<file path="src/rtl/restoring_divider.sv">
// Multi-cycle unsigned restoring divider: one quotient bit per RUN cycle, MSB first.
// A zero divisor finishes immediately with an all-ones quotient and the dividend as remainder.
module restoring_divider #(
    parameter int unsigned WIDTH = 4
) (
    input  logic             clk,
    input  logic             rst,
    input  logic             start,
    input  logic [WIDTH-1:0] a,
    input  logic [WIDTH-1:0] b,
    output logic             busy,
    output logic             done,
    output logic [WIDTH-1:0] quotient,
    output logic [WIDTH-1:0] remainder,
    output logic             div_by_zero
);

    localparam int unsigned CntW = $clog2(WIDTH + 1);
    localparam int unsigned SumW = WIDTH + 2;

    typedef enum logic [1:0] {StIdle, StRun, StDone} state_e;

    state_e           state_q, state_d;
    logic [WIDTH-1:0] a_q, a_d;
    logic [WIDTH-1:0] b_q, b_d;
    logic [WIDTH:0]   r_q, r_d;
    logic [WIDTH-1:0] q_q, q_d;
    logic [CntW-1:0]  cnt_q, cnt_d;
    logic [WIDTH-1:0] quotient_q, quotient_d;
    logic [WIDTH-1:0] remainder_q, remainder_d;
    logic             dbz_q, dbz_d;

    logic [WIDTH:0]   r_shift;
    logic [SumW-1:0]  trial_sum;
    logic             no_borrow;
    logic [WIDTH:0]   r_step;
    logic [WIDTH-1:0] q_step;

    // Trial subtract in WIDTH+1 bits; the extra sum bit is the carry-out.
    always_comb begin
        r_shift   = {r_q[WIDTH-1:0], a_q[WIDTH-1]};
        trial_sum = {1'b0, r_shift} + {1'b0, ~{1'b0, b_q}} + SumW'(1);
        no_borrow = trial_sum[SumW-1];
        r_step    = no_borrow ? trial_sum[WIDTH:0] : r_shift;
        q_step    = {q_q[WIDTH-2:0], no_borrow};
    end

    always_comb begin
        state_d     = state_q;
        a_d         = a_q;
        b_d         = b_q;
        r_d         = r_q;
        q_d         = q_q;
        cnt_d       = cnt_q;
        quotient_d  = quotient_q;
        remainder_d = remainder_q;
        dbz_d       = dbz_q;

        unique case (state_q)
            StIdle: begin
                if (start) begin
                    if (b == '0) begin
                        quotient_d  = '1;
                        remainder_d = a;
                        dbz_d       = 1'b1;
                        state_d     = StDone;
                    end else begin
                        a_d     = a;
                        b_d     = b;
                        r_d     = '0;
                        q_d     = '0;
                        cnt_d   = '0;
                        dbz_d   = 1'b0;
                        state_d = StRun;
                    end
                end
            end
            StRun: begin
                a_d   = a_q << 1;
                r_d   = r_step;
                q_d   = q_step;
                cnt_d = cnt_q + CntW'(1);
                if (cnt_q == CntW'(WIDTH - 1)) begin
                    quotient_d  = q_step;
                    remainder_d = r_step[WIDTH-1:0];
                    state_d     = StDone;
                end
            end
            StDone: begin
                state_d = StIdle;
            end
            default: begin
                state_d = StIdle;
            end
        endcase
    end

    always_ff @(posedge clk) begin
        if (rst) begin
            state_q     <= StIdle;
            a_q         <= '0;
            b_q         <= '0;
            r_q         <= '0;
            q_q         <= '0;
            cnt_q       <= '0;
            quotient_q  <= '0;
            remainder_q <= '0;
            dbz_q       <= 1'b0;
        end else begin
            state_q     <= state_d;
            a_q         <= a_d;
            b_q         <= b_d;
            r_q         <= r_d;
            q_q         <= q_d;
            cnt_q       <= cnt_d;
            quotient_q  <= quotient_d;
            remainder_q <= remainder_d;
            dbz_q       <= dbz_d;
        end
    end

    assign busy        = (state_q == StRun);
    assign done        = (state_q == StDone);
    assign quotient    = quotient_q;
    assign remainder   = remainder_q;
    assign div_by_zero = dbz_q;

endmodule

</file>
<file path="config.mk">
export PLATFORM = ihp-sg13g2
export DESIGN_NAME = restoring_divider
export DESIGN_NICKNAME = d
export VERILOG_FILES = /design/src/rtl/restoring_divider.sv
export SDC_FILE = /design/constraint.sdc
export NUM_CORES = 1
export LEC_CHECK = 0
export BUFFER_PORTS_ARGS = -buffer_cell sg13g2_buf_2
export CORE_MARGIN = 20
export CORE_UTILIZATION = 40
export CTS_BUF_LIST = sg13g2_buf_8 sg13g2_buf_16
export CTS_CLUSTER_SIZE = 6
export DETAILED_ROUTE_END_ITERATION = 7
export HOLD_SLACK_MARGIN = 0.1
export PLACE_DENSITY_LB_ADDON = 0.1
export SLEW_MARGIN = 20
export SYNTH_ARGS = -nofsm -noshare
export SYNTH_HDL_FRONTEND = slang
export SYNTH_SLANG_ARGS = --single-unit
</file>
<file path="constraint.sdc">
create_clock -name clk -period 1.5 [get_ports clk]
set_clock_uncertainty 0.2 [all_clocks]
set_input_delay 0.075 -clock clk [delete_from_list [all_inputs] [get_ports clk]]
set_output_delay 0.075 -clock clk [all_outputs]
set_load 0.02 [all_outputs]
</file>
# Word level (Yosys, flattened, before mapping)
# Cells that the tools add are included.
[classes] addsub=3 n_eq_ne=7 n_mux=26 bitwise_logic=2 reduce_logical=8
[ops] operator="$mux 4" count=11
[ops] operator="$pmux 4 s2" count=4
[ops] operator="$mux 3" count=4
[ops] operator="$pmux 3 s2" count=2
[ops] operator="$add 5x5->6" count=1
[ops] operator="$add 6x1->6 const B" count=1
[ops] operator="$mux 2" count=3
[ops] operator="$ne 2x2->1 const B" count=3
[ops] operator="$reduce_and 3->1" count=2
[ops] operator="$not 4->5" count=1
[ops] operator="$logic_not 4->1" count=1
[ops] operator="$pmux 2 s2" count=1
[ops] operator="$reduce_and 2->1" count=2
[ops] operator="$reduce_and 4->1" count=1
[ops] operator="$add 3x1->3 const B" count=1
[ops] operator="$eq 3x2->1 const B" count=1
[ops] operator="$eq 2x1->1 const B" count=1
[ops] operator="$eq 2x2->1 const B" count=1
[ops] operator="$logic_not 2->1" count=1
[ops] operator="$ne 2x1->1 const B" count=1
[ops] operator="$reduce_bool 2->1" count=1
[ops] operator="$mux 1" count=1
[ops] operator="$not 1->1" count=1
[totals] reg_bits=29 in_bits=11

# Depth between registers and ports, before layout
# Gate-level depths: netlist (run 1).
[logic_depth] depth_word=6 ltp_mapped=8

# Least setup slack after synthesis (run 1)
# OpenSTA, ideal clock, no wires.
[synth_timing] path_kind="reg2reg" startpoint="reg a_q[3]" endpoint="reg remainder_q[0] (netlist: remainder[0])" arrival_ns=1.083 slack_ns=0.098 stages_incl_launch_ff=7 n_path_buf=0 synth_period_minus_slack_ns=1.402 cell_sequence="dfrbpq_1 > nand2b_2 > o21ai_1 > a221oi_1 > o21ai_1 > mux2_1 > a21o_1"
[synth_between] elab_chain_cells=5
[synth_lines] element="start, declared" line_no="24" text="logic [WIDTH-1:0] a_q, a_d;"
[synth_lines] element="start signal, assigned" line_no="101" text="a_q <= '0;"
[synth_lines] element="start signal, assigned" line_no="111" text="a_q <= a_d;"
[synth_lines] element="$add 5x5->6" line_no="42" text="trial_sum = {1'b0, r_shift} + {1'b0, ~{1'b0, b_q}} + SumW'(1);"
[synth_lines] element="$add 6x1->6" line_no="42"
[synth_lines] element="$mux 4 (*)" line_no="44" text="r_step = no_borrow ? trial_sum[WIDTH:0] : r_shift;"
[synth_lines] element="$mux 4 (*)" line_no="83" text="if (cnt_q == CntW'(WIDTH - 1)) begin"
[synth_lines] element="$pmux 4 s2 (*)" line_no="59" text="unique case (state_q)"
[synth_lines] element="end signal, assigned" line_no="117" text="remainder_q <= remainder_d;"
[synth_lines] element="end, declared" line_no="30" text="logic [WIDTH-1:0] remainder_q, remainder_d;"
# Mark *: on every way between the ends. The rest lies on a longest branch, timed or not. The select of a mux whose other input is x is not followed.
# A chain may end at the register's enable or synchronous reset.

# Worst setup path after layout (run 1)
[layout_timing] startpoint="reg r_q[0]" endpoint="reg remainder_q[3] (netlist: remainder[3])"
[layout_between] elab_chain_cells=5
[layout_lines] element="start, declared" line_no="26" text="logic [WIDTH:0] r_q, r_d;"
[layout_lines] element="start signal, assigned" line_no="113" text="r_q <= r_d;"
[layout_lines] element="$add 5x5->6" line_no="42"
[layout_lines] element="$add 6x1->6" line_no="42"
[layout_lines] element="$mux 4" line_no="44"
[layout_lines] element="$mux 4" line_no="83"
[layout_lines] element="$pmux 4 s2" line_no="59"
# No other way between the ends. The select of a mux whose other input is x is not followed.

==> impl_results.md, run 1 <==
* Post-synthesis register bit count at 29
* Die Y at 126 um
* FF-to-FF End: remainder[3]
* Metal4 Usage GRT at 0%
* GR Util All Layers at 5.41%
* Predominant post-synthesis flop cell: dfrbpq_1
* Leak Pwr at 219 nW
* Metal2 Wirelength at 3130 um
* Yosys Warn Count at 1
* First-pass GRT wire length at 9270 um
* Synth top area cells: dfrbpq_1 (48%), nor2_1 (5.1%), a221oi_1 (4.9%), o21ai_1 (4.9%), a21oi_1 (4.0%)
* Mapped Area at 2960 um^2
* Area Growth Syn to Fin at 31.1%
* Min-Delay Path Class: reg2reg
* DRT iter0 DRCs at 54
* Synth Instances at 194
* Post-synth top area share at 48.0%
* ANT nets after route at 0
* CTS root buf: buf_8
* Startpoint types: register
* Sequential area share after synthesis at 48.0%
* Die area at 15900 um^2
* Seq pwr share at 55.7%
* Final WL at 5800 um
* Cell-internal power at 1.62 mW
* CTS Buf Count at 9
* Data arrival time of the worst path at 1.25 ns
* Final layout net count at 290
* Worst path slowest cell: dfrbpq_1
* Max-fanout violation count at 0
* Hold path depth at 2
* Maximum VDD drop at 3.70 mV
* R2r setup slk at 0.07 ns
* Final instance area at 3880 um^2
* R2R depth at 8
* Routability cong. at 0.466
* Port Buffers at 21
* Clock share of power at 34.2%
* Status: completed
* Total net switching power at 355 uW
* Clock slew at reported path FFs at 0.03 ns
* Metal3 Usage GRT at 9.04%
* Initial antenna violation count at 0
* Critical path class: reg2reg
* Cell Count Post-Placement at 256
* Crit. End Element: register
* Max Root-Sink Buffers at 2
* CTS H-tree lvls at 3
* Slew margin rel. at 90.8%
* Most frequent cell after synthesis: dfrbpq_1
* Worst r2r src: r_q[0]
* Final Instance Count excl. Fillers at 280
* HP Start: quotient[3]
* Die width at 126 um
* Grt peak-use layer: Metal2
* Via Count at 1518
* Max frequency at 699 MHz
* Initial Util at 41.7%
* CP most frequent cell: a221oi_1
* Largest area contributor in the netlist: dfrbpq_1
* Via-per-instance ratio at 5.42
* Worst-path fanout max at 5
* Mapped Avg Cell Area at 15.3 um^2
* Placed Area at 3450 um^2
* GR Overflow Total at 0
* CP peak stage delay at 0.21 ns
* Metal3 WL post-DR at 2600 um
* Period utilization at 95.4%
* DRC at 0
* Layout cell share with drive strength beyond 1 at 15.4%
* Final hold violation count at 0
* Num tapcells at 0
* Vias in the first global route at 1557
* Skew-Pair Late Insertion Delay at 0.17 ns
* Power Total at 1.98 mW
* Pre-CTS WS at 0.0281 ns
* Fin worst setup slack at 0.0691 ns
* DR WL Metal4 at 62 um
* Core area at 7110 um^2
* Slew Limit Fails at 0
* Crit path time final at 1.43 ns
* Top cell types by occurrence after synthesis: dfrbpq_1 (29), nor2_1 (21), nand2_1 (16), o21ai_1 (16), inv_1 (15)
* Sw frac at 17.9%
* Min-Delay Endpoint: quotient[3]
* Max_cap viols at 0
* First drt pass iteration count at 4
* Hpwl dp at 4400 um
* WL per Instance at 20.7 um
* CP required at 1.32 ns
* Unique masters post-synth at 29
* CTS tree: done
* GRT Metal2 Usage at 13.1%
* Worst-Margin Slew at 0.230 ns
* Comb pwr share at 10.1%
* CTS Sinks at 29
* Final Setup Violations at 0
* Worst path cell trace: nor2b_1 > o21ai_1 > a221oi_1 > buf_2 > buf_1 > xnor2_1 > nand2_1 > a221oi_1
* Pwr Density at 509 nW/um^2
* # diodes at 0
* Ports at 22
* Core Rows at 22
* Largest net degree at the start of global routing at 9
[registers in the layout (all words and copies together), names as in the netlist, 2 cells and up]
| name | cells |
|---|---|
| a_q | 4 |
| b_q | 4 |
| cnt_q | 3 |
| q_q | 3 |
| quotient | 4 |
| r_q | 4 |
| remainder | 4 |
| state_q | 2 |
[per-layer routing]
metal / part of all wire (%) / up-vias
Metal1: - / 836
Metal2: 54 / 670
Metal3: 45 / 12
Metal4: 1.1 / 0
Metal5: 0 / -
[what timing repair did]
action | 4_1_cts | 5_1_grt
resized for setup | 0 | 4
hold buffers | 11 | 0
endpoints found under the hold margin | 23 | 0
setup endpoints to repair | 0 | 8
setup buffers | 0 | 1
[area by class of cell]
cell class	count	area, um^2
clock buffers	9	212
clock inverters	3	16.3
fillers	419	3220
inverters	15	83.5
multi-input cells	141	1400
flip-flops and latches	29	1420
tie cells	29	210
repair buffers	54	537
[layout by cell type, fill, tap and decap left out]
cell,n
a21o_1,3
nor2_1,21
and2_1,4
or3_1,1
or2_1,3
nor2_2,1
xnor2_1,2
buf_2,25
nand2b_2,1
buf_1,18
a221oi_1,10
dfrbpq_2,2
buf_8,9
o21ai_1,16
nand2_1,16
nor3_1,8
tiehi,29
nor2b_2,2
or4_1,1
and3_1,3
mux2_1,5
nor3_2,2
inv_1,17
nand3_1,7
inv_2,1
dfrbpq_1,27
nand3b_1,2
nor2b_1,6
nand4_1,1
a21oi_1,13
dlygate4sd3_1,11
nand2b_1,9
a22oi_1,4
[metrics by stage]
step / util (%) / setup TNS, ns / hold slack (ns)
2_1_floorplan: - / 0 / -0.0192
3_3_place_gp: 48.6 / 0 / 0.0573
3_5_place_dp: 48.6 / 0 / 0.0599
4_1_cts: 54.3 / 0 / 0.103
5_1_grt: 54.6 / -0.00374 / 0.116
6_report: 54.6 / 0 / 0.104
[critical path, delay by kind of cell, from the launching register on]
family          cells  cell delay (ns)
xor+xnor            1             0.11
buf+inv             2             0.22
simple gates        2             0.19
compound gates      3             0.35
flops               1             0.21
[power groups by stage]
stage	logic [mW]	registers, mW	clock network [mW]
finish	0.200	1.10	0.675
global route	0.220	1.10	0.728
CTS	0.195	1.10	0.694
detailed placement	0.179	1.11	0
global placement	0.180	1.11	0
floorplan	0.117	1.11	0
[kinds of logic after synthesis]
group	share of synthesized area [%]
buffers and inverters	4.78
AND/OR/NAND/NOR	26.4
flip-flops	48.0
other	0.245
XOR/XNOR	0.980
multiplexers	3.06
AO/OA/AOI/OAI	16.5
[worst max-delay path by stage]
stage,start,to,slack [ns],cells past startpoint
CTS,state_q[1],div_by_zero,0.05,5
finish,r_q[0],remainder[3],0.07,8
detailed placement,b[3],remainder[2],0.03,8
global placement,r_q[0],remainder[1],0.05,6
floorplan,a_q[3],remainder[0],0.1,6
global route,r_q[0],remainder[3],-0.004,8
Note: power is estimated with default switching activity, not from simulation.
==> run 2: changes to the inputs <==
RECOVER_POWER = 25   (was default)
==> run 2 against run 1 <==
Compared with the run above: via count is 0.20% higher; non-clock buffer count stayed put; hold slack worse by 0.00071 ns; largest power group unchanged; maximum frequency is 0.29% lower; count of clock-buffer cells in the layout stayed put; die area stayed put; routed wire length is 0.12% lower; setup slack worse by 0.0042 ns; clock power hardly changed.
==> impl_results.md, run 2 (synthesized netlist as in run 1, its figures left out) <==
* Maximum VDD drop at 3.70 mV (+0.15%)
* Final Setup Violations at 0 (unchanged)
* Core Rows at 22 (unchanged)
* Largest net degree at the start of global routing at 9 (unchanged)
* Data arrival time of the worst path at 1.26 ns (about the same)
* Crit path depth at 8 (unchanged)
* Placed Area at 3450 um^2 (unchanged)
* Pwr Density at 511 nW/um^2 (+0.38%)
* ANT nets after route at 0 (unchanged)
* Status: completed
* Worst-path fanout max at 5 (unchanged)
* Period utilization at 95.7% (+0.28 points)
* Die Y at 126 um (unchanged)
* Cell Count Post-Placement at 256 (unchanged)
* CTS H-tree lvls at 3 (unchanged)
* Worst path slowest cell: dfrbpq_1
* Crit path time final at 1.44 ns (+0.00422 ns)
* Slew margin rel. at 90.9% (about the same)
* Skew-Pair Late Insertion Delay at 0.17 ns (about the same)
* Cell family with most CP delay: compound AO/OA/AOI/OAI gates
* Die area at 15900 um^2 (unchanged)
* Initial antenna violation count at 0 (unchanged)
* First drt pass iteration count at 4 (unchanged)
* CTS tree: done
* WL per Instance at 20.7 um (-0.12%)
* CTS root buf: buf_8
* Commonest non-fill, non-tap cell in the layout: tiehi
* Crit path from: r_q[0]
* End of the critical path: remainder[3]
* Clock slew at reported path FFs at 0.03 ns (about the same)
* Ports at 22 (unchanged)
* Max Root-Sink Buffers at 2 (unchanged)
* Max-fanout violation count at 0 (unchanged)
* CP most frequent cell: a221oi_1
* Final Instance Count excl. Fillers at 280 (unchanged)
* Slew Limit Fails at 0 (unchanged)
* Worst-Margin Slew at 0.229 ns (-0.000791 ns)
* Metal3 WL post-DR at 2590 um (-0.61%)
* Via Count at 1521 (+0.20%)
* Final hold violation count at 0 (unchanged)
* DR WL Metal4 at 74 um (+19%)
* Die width at 126 um (unchanged)
* First-pass GRT wire length at 9270 um (unchanged)
* Crit. End Element: register
* Num tapcells at 0 (unchanged)
* R2R depth at 8 (unchanged)
* Hpwl dp at 4400 um (unchanged)
* GR Overflow Total at 0 (unchanged)
* Final design utilization at 54.4% (-0.23 points)
* CTS Sinks at 29 (unchanged)
* DRC at 0 (unchanged)
* Critical path class: reg2reg
* CP peak stage delay at 0.21 ns (about the same)
* Final instance area at 3870 um^2 (-0.42%)
* Most frequent cells in the layout: tiehi (29), dfrbpq_1 (27), buf_1 (27)
* FF-to-FF End: remainder[3]
* Final WL at 5790 um (-0.12%)
* Final layout net count at 290 (unchanged)
* Port Buffers at 21 (unchanged)
* Area Growth Syn to Fin at 30.6%
* Worst path bufs/invs at 2 (unchanged)
* Worst path cell trace: nor2b_1 > o21ai_1 > a221oi_1 > buf_2 > buf_1 > xnor2_1 > nand2_1 > a221oi_1
* # diodes at 0 (unchanged)
* Vias in the first global route at 1557 (unchanged)
* Max frequency at 697 MHz (-0.29%)
* Routability cong. at 0.466 (unchanged)
* Metal2 Wirelength at 3130 um (about the same)
* Initial Util at 41.7% (unchanged)
* Layout cell share with drive strength beyond 1 at 12.1% (-3.2 points)
* CP required at 1.32 ns (about the same)
* R2r setup slk at 0.06 ns (about the same)
* DRT iter0 DRCs at 66 (+22%)
* Max_cap viols at 0 (unchanged)
* GR Util All Layers at 5.41% (unchanged)
* Core area at 7110 um^2 (unchanged)
* Worst r2r src: r_q[0]
* Startpoint types: register
* Min-Delay Path Class: reg2reg
* Leak Pwr at 219 nW (unchanged)
* CTS Buf Count at 9 (unchanged)
* Via-per-instance ratio at 5.43 (+0.20%)
[run 2: cell count changes in the layout (fill, tap and decap cells not counted)]
cell   delta
buf_2     -9
buf_1     +9
[run 2: repair_timing]
| action | 4_1_cts | 5_1_grt |
|---|---|---|
| hold buffers | 11 | 0 |
| setup buffers | 0 | 1 |
| endpoints found under the setup margin | 0 | 8 |
| endpoints found under the hold margin | 23 | 0 |
| gates resized for setup | 0 | 4 |
[run 2: through the flow]
step / setup TNS [ns] / power [mW] / hold slack, ns / setup WS (ns)
finish: 0 / 1.98 / 0.103 / 0.0649
detailed placement: 0 / 1.29 / 0.0599 / 0.0281
global route: -0.00374 / 2.05 / 0.116 / -0.00374
CTS: 0 / 1.99 / 0.103 / 0.0522
floorplan: 0 / 1.23 / -0.0192 / 0.0977
global placement: 0 / 1.29 / 0.0573 / 0.0488
[run 2: how the worst min path moves through the flow]
stage,start,endpoint,slack [ns],depth (start not counted)
after detailed placement,b[2],b_q[2],0.06,3
after global routing,q_q[1],q_q[2],0.12,2
after floorplan,b[0],b_q[0],-0.02,2
final,quotient[3],quotient[3],0.10,2
after CTS,q_q[1],q_q[2],0.10,2
after global placement,b[1],b_q[1],0.06,3
[run 2: cell type report]
cell class	count	area, um^2
fill	423	3240
sequential	29	1420
multi-input combinational	141	1400
timing repair buffer	54	521
clock buffer	9	212
tie	29	210
inverter	15	83.5
clock inverter	3	16.3
[run 2: per-layer routing]
metal | global-route usage (%) | share of wire, % | vias up
Metal3 | 9.04 | 45 | 16
Metal2 | 13.1 | 54 | 669
Metal1 | - | - | 836
Metal4 | 0 | 1.3 | 0
Metal5 | 0 | 0 | -
[run 2: worst reg2reg max path, stage by stage, from the launching register on]
cell      delay [ns]
dfrbpq_1        0.21
nor2b_1         0.12
o21ai_1         0.07
a221oi_1        0.15
buf_2           0.12
buf_1           0.10
xnor2_1         0.11
nand2_1         0.07
a221oi_1        0.14
[run 2: power breakdown]
group          internal, mW  total [mW]  switching (mW)
logic                0.0902       0.198           0.108
clock network         0.445       0.676           0.231
registers              1.09        1.10          0.0154
total                  1.62        1.98           0.355
==> run 3: changes to the inputs <==
CORE_UTILIZATION = 52   (was 40)
==> run 3 against run 2 <==
Compared with the run above: flip-flop and latch count stayed put; routed wire length is 1.4% lower; count of clock-buffer cells in the layout stayed put; global-route usage is 0.89 points higher; power is 0.48% lower; critical path type unchanged; critical endpoint unchanged; largest power group unchanged.
==> impl_results.md, run 3 (synthesized netlist as in run 1, its figures left out) <==
* Vias in the first global route at 1593 (+2.3%)
* Final Setup Violations at 0 (unchanged)
* CP required at 1.32 ns (about the same)
* # diodes at 0 (unchanged)
* Max-fanout violation count at 0 (unchanged)
* Metal2 Wirelength at 2950 um (-5.7%)
* Hpwl dp at 4580 um (+4.1%)
* First drt pass iteration count at 4 (unchanged)
* Area Growth Syn to Fin at 29.8%
* Crit path time final at 1.40 ns (-0.0334 ns)
* Slew margin rel. at 91.5% (+0.63 points)
* Via-per-instance ratio at 5.66 (+4.1%)
* CTS root buf: buf_8
* Ports at 22 (unchanged)
* Core Rows at 19 (-14%)
* Die width at 115 um (-8.4%)
* GR Overflow Total at 0 (unchanged)
* Die area at 13300 um^2 (-16%)
* Fin worst setup slack at 0.0983 ns (+0.0334 ns)
* Max frequency at 713 MHz (+2.4%)
* CP peak stage delay at 0.21 ns (about the same)
* Skew-Pair Late Insertion Delay at 0.16 ns (about the same)
* Initial Util at 55.1% (+13 points)
* Worst path slowest cell: dfrbpq_2
* Status: completed
* Most frequent cells in the layout: tiehi (29), buf_1 (29), dfrbpq_1 (27)
* Min-Delay Path Class: in2reg
* First-pass GRT wire length at 9500 um (+2.5%)
* CTS Buf Count at 9 (unchanged)
* Pre-CTS WS at 0.00567 ns (-0.0224 ns)
* Maximum VDD drop at 3.88 mV (+4.7%)
* Slew Limit Fails at 0 (unchanged)
* Metal3 WL post-DR at 2560 um (-1.1%)
* Final WL at 5710 um (-1.4%)
* Via Count at 1578 (+3.7%)
* Pwr Density at 512 nW/um^2 (about the same)
* Port Buffers at 21 (unchanged)
* CTS H-tree lvls at 3 (unchanged)
* Footprint of the multi-input gates at 1400 um^2 (unchanged)
* GR Util All Layers at 6.30% (+0.89 points)
* Final instance area at 3840 um^2 (-0.56%)
* Final hold slack at 0.0874 ns (-0.0159 ns)
* Core area at 5380 um^2 (-24%)
* Data arrival time of the worst path at 1.23 ns (-0.03 ns)
* Max Root-Sink Buffers at 2 (unchanged)
* Final layout net count at 289 (-0.34%)
* CTS Sinks at 29 (unchanged)
* Crit. End Element: register
* Reg area at 1420 um^2 (unchanged)
* Worst path cell trace: nor2b_2 > a21oi_1 > a221oi_1 > buf_2 > buf_2 > xnor2_1 > nand2_1 > a221oi_1
* Max_cap viols at 0 (unchanged)
* Worst-path fanout max at 5 (unchanged)
* Final hold violation count at 0 (unchanged)
* CTS tree: done
* Placed Area at 3440 um^2 (-0.37%)
* WL per Instance at 20.5 um (-1.0%)
* Worst-Margin Slew at 0.213 ns (-0.0159 ns)
* Leak Pwr at 116 nW (-47%)
* Routability cong. at 0.520 (+12%)
* Critical path class: reg2reg
* Num tapcells at 0 (unchanged)
* DRT iter0 DRCs at 72 (+9.1%)
* Period utilization at 93.4% (-2.2 points)
* Clock slew at reported path FFs at 0.03 ns (about the same)
* DRC at 0 (unchanged)
* Initial antenna violation count at 0 (unchanged)
* DR WL Metal4 at 202 um (+170%)
* Largest net degree at the start of global routing at 9 (unchanged)
* ANT nets after route at 0 (unchanged)
* Startpoint types: register
* Filler Cell Count at 270 (-36%)
* Layout cell share with drive strength beyond 1 at 11.1% (-1.0 points)
* Die Y at 115 um (-8.4%)
run 3: area by class of cell:
class / instances / share of cell area [%]
Clock inverter: 3 / 0.425
Tie cell: 29 / 5.47
Timing Repair Buffer: 53 / 13.0
Sequential cell: 29 / 37.0
Clock buffer: 9 / 5.52
Multi-Input combinational cell: 141 / 36.4
Inverter: 15 / 2.12
run 3: metrics by stage:
| stage | TNS [ns] | util (%) | total power [mW] | std cells |
|---|---|---|---|---|
| after global routing | -0.0205 | 71.5 | 2.04 | 279 |
| after floorplan | 0 | - | 1.23 | 222 |
| after detailed placement | 0 | 64.0 | 1.29 | 255 |
| after global placement | 0 | 64.0 | 1.28 | 255 |
| after CTS | 0 | 71.3 | 1.98 | 277 |
| final | 0 | 71.5 | 1.97 | 279 |
run 3: worst paths after layout:
path | start | end | slack [ns] | cells after the start
hold reg to reg | remainder[3] | remainder[3] | 0.10 | 2
setup / recovery | r_q[0] | remainder[3] | 0.1 | 8
setup reg to reg | r_q[0] | remainder[3] | 0.1 | 8
hold / removal | b[2] | div_by_zero | 0.09 | 5
run 3: metal layers:
layer | track usage, % | part of all wire [%] | vias to the layer above
Metal1 | - | - | 835
Metal2 | 15.9 | 52 | 697
Metal3 | 10.0 | 45 | 46
Metal4 | 0 | 3.5 | 0
Metal5 | 0 | 0 | -
run 3: worst max-delay path, delay by kind of cell (launching register included):
| kind | cells | cell delay [ns] |
|---|---|---|
| buf+inv | 2 | 0.21 |
| simple gates | 2 | 0.21 |
| compound gates | 3 | 0.34 |
| xor+xnor | 1 | 0.10 |
| flops | 1 | 0.21 |
run 3: timing repair:
item / CTS / global route
endpoints found under the hold margin: 20 / 0
pin swaps: 1 / 3
setup endpoints to repair: 1 / 11
hold buffers: 10 / 0
resized for setup: 0 / 4
setup buffers: 0 / 2
run 3: power by group:
| group | internal, mW | switching [mW] |
|---|---|---|
| Sequential | 1.09 | 0.0168 |
| Clock | 0.445 | 0.220 |
| Combinational | 0.0902 | 0.108 |
| Total | 1.62 | 0.345 |
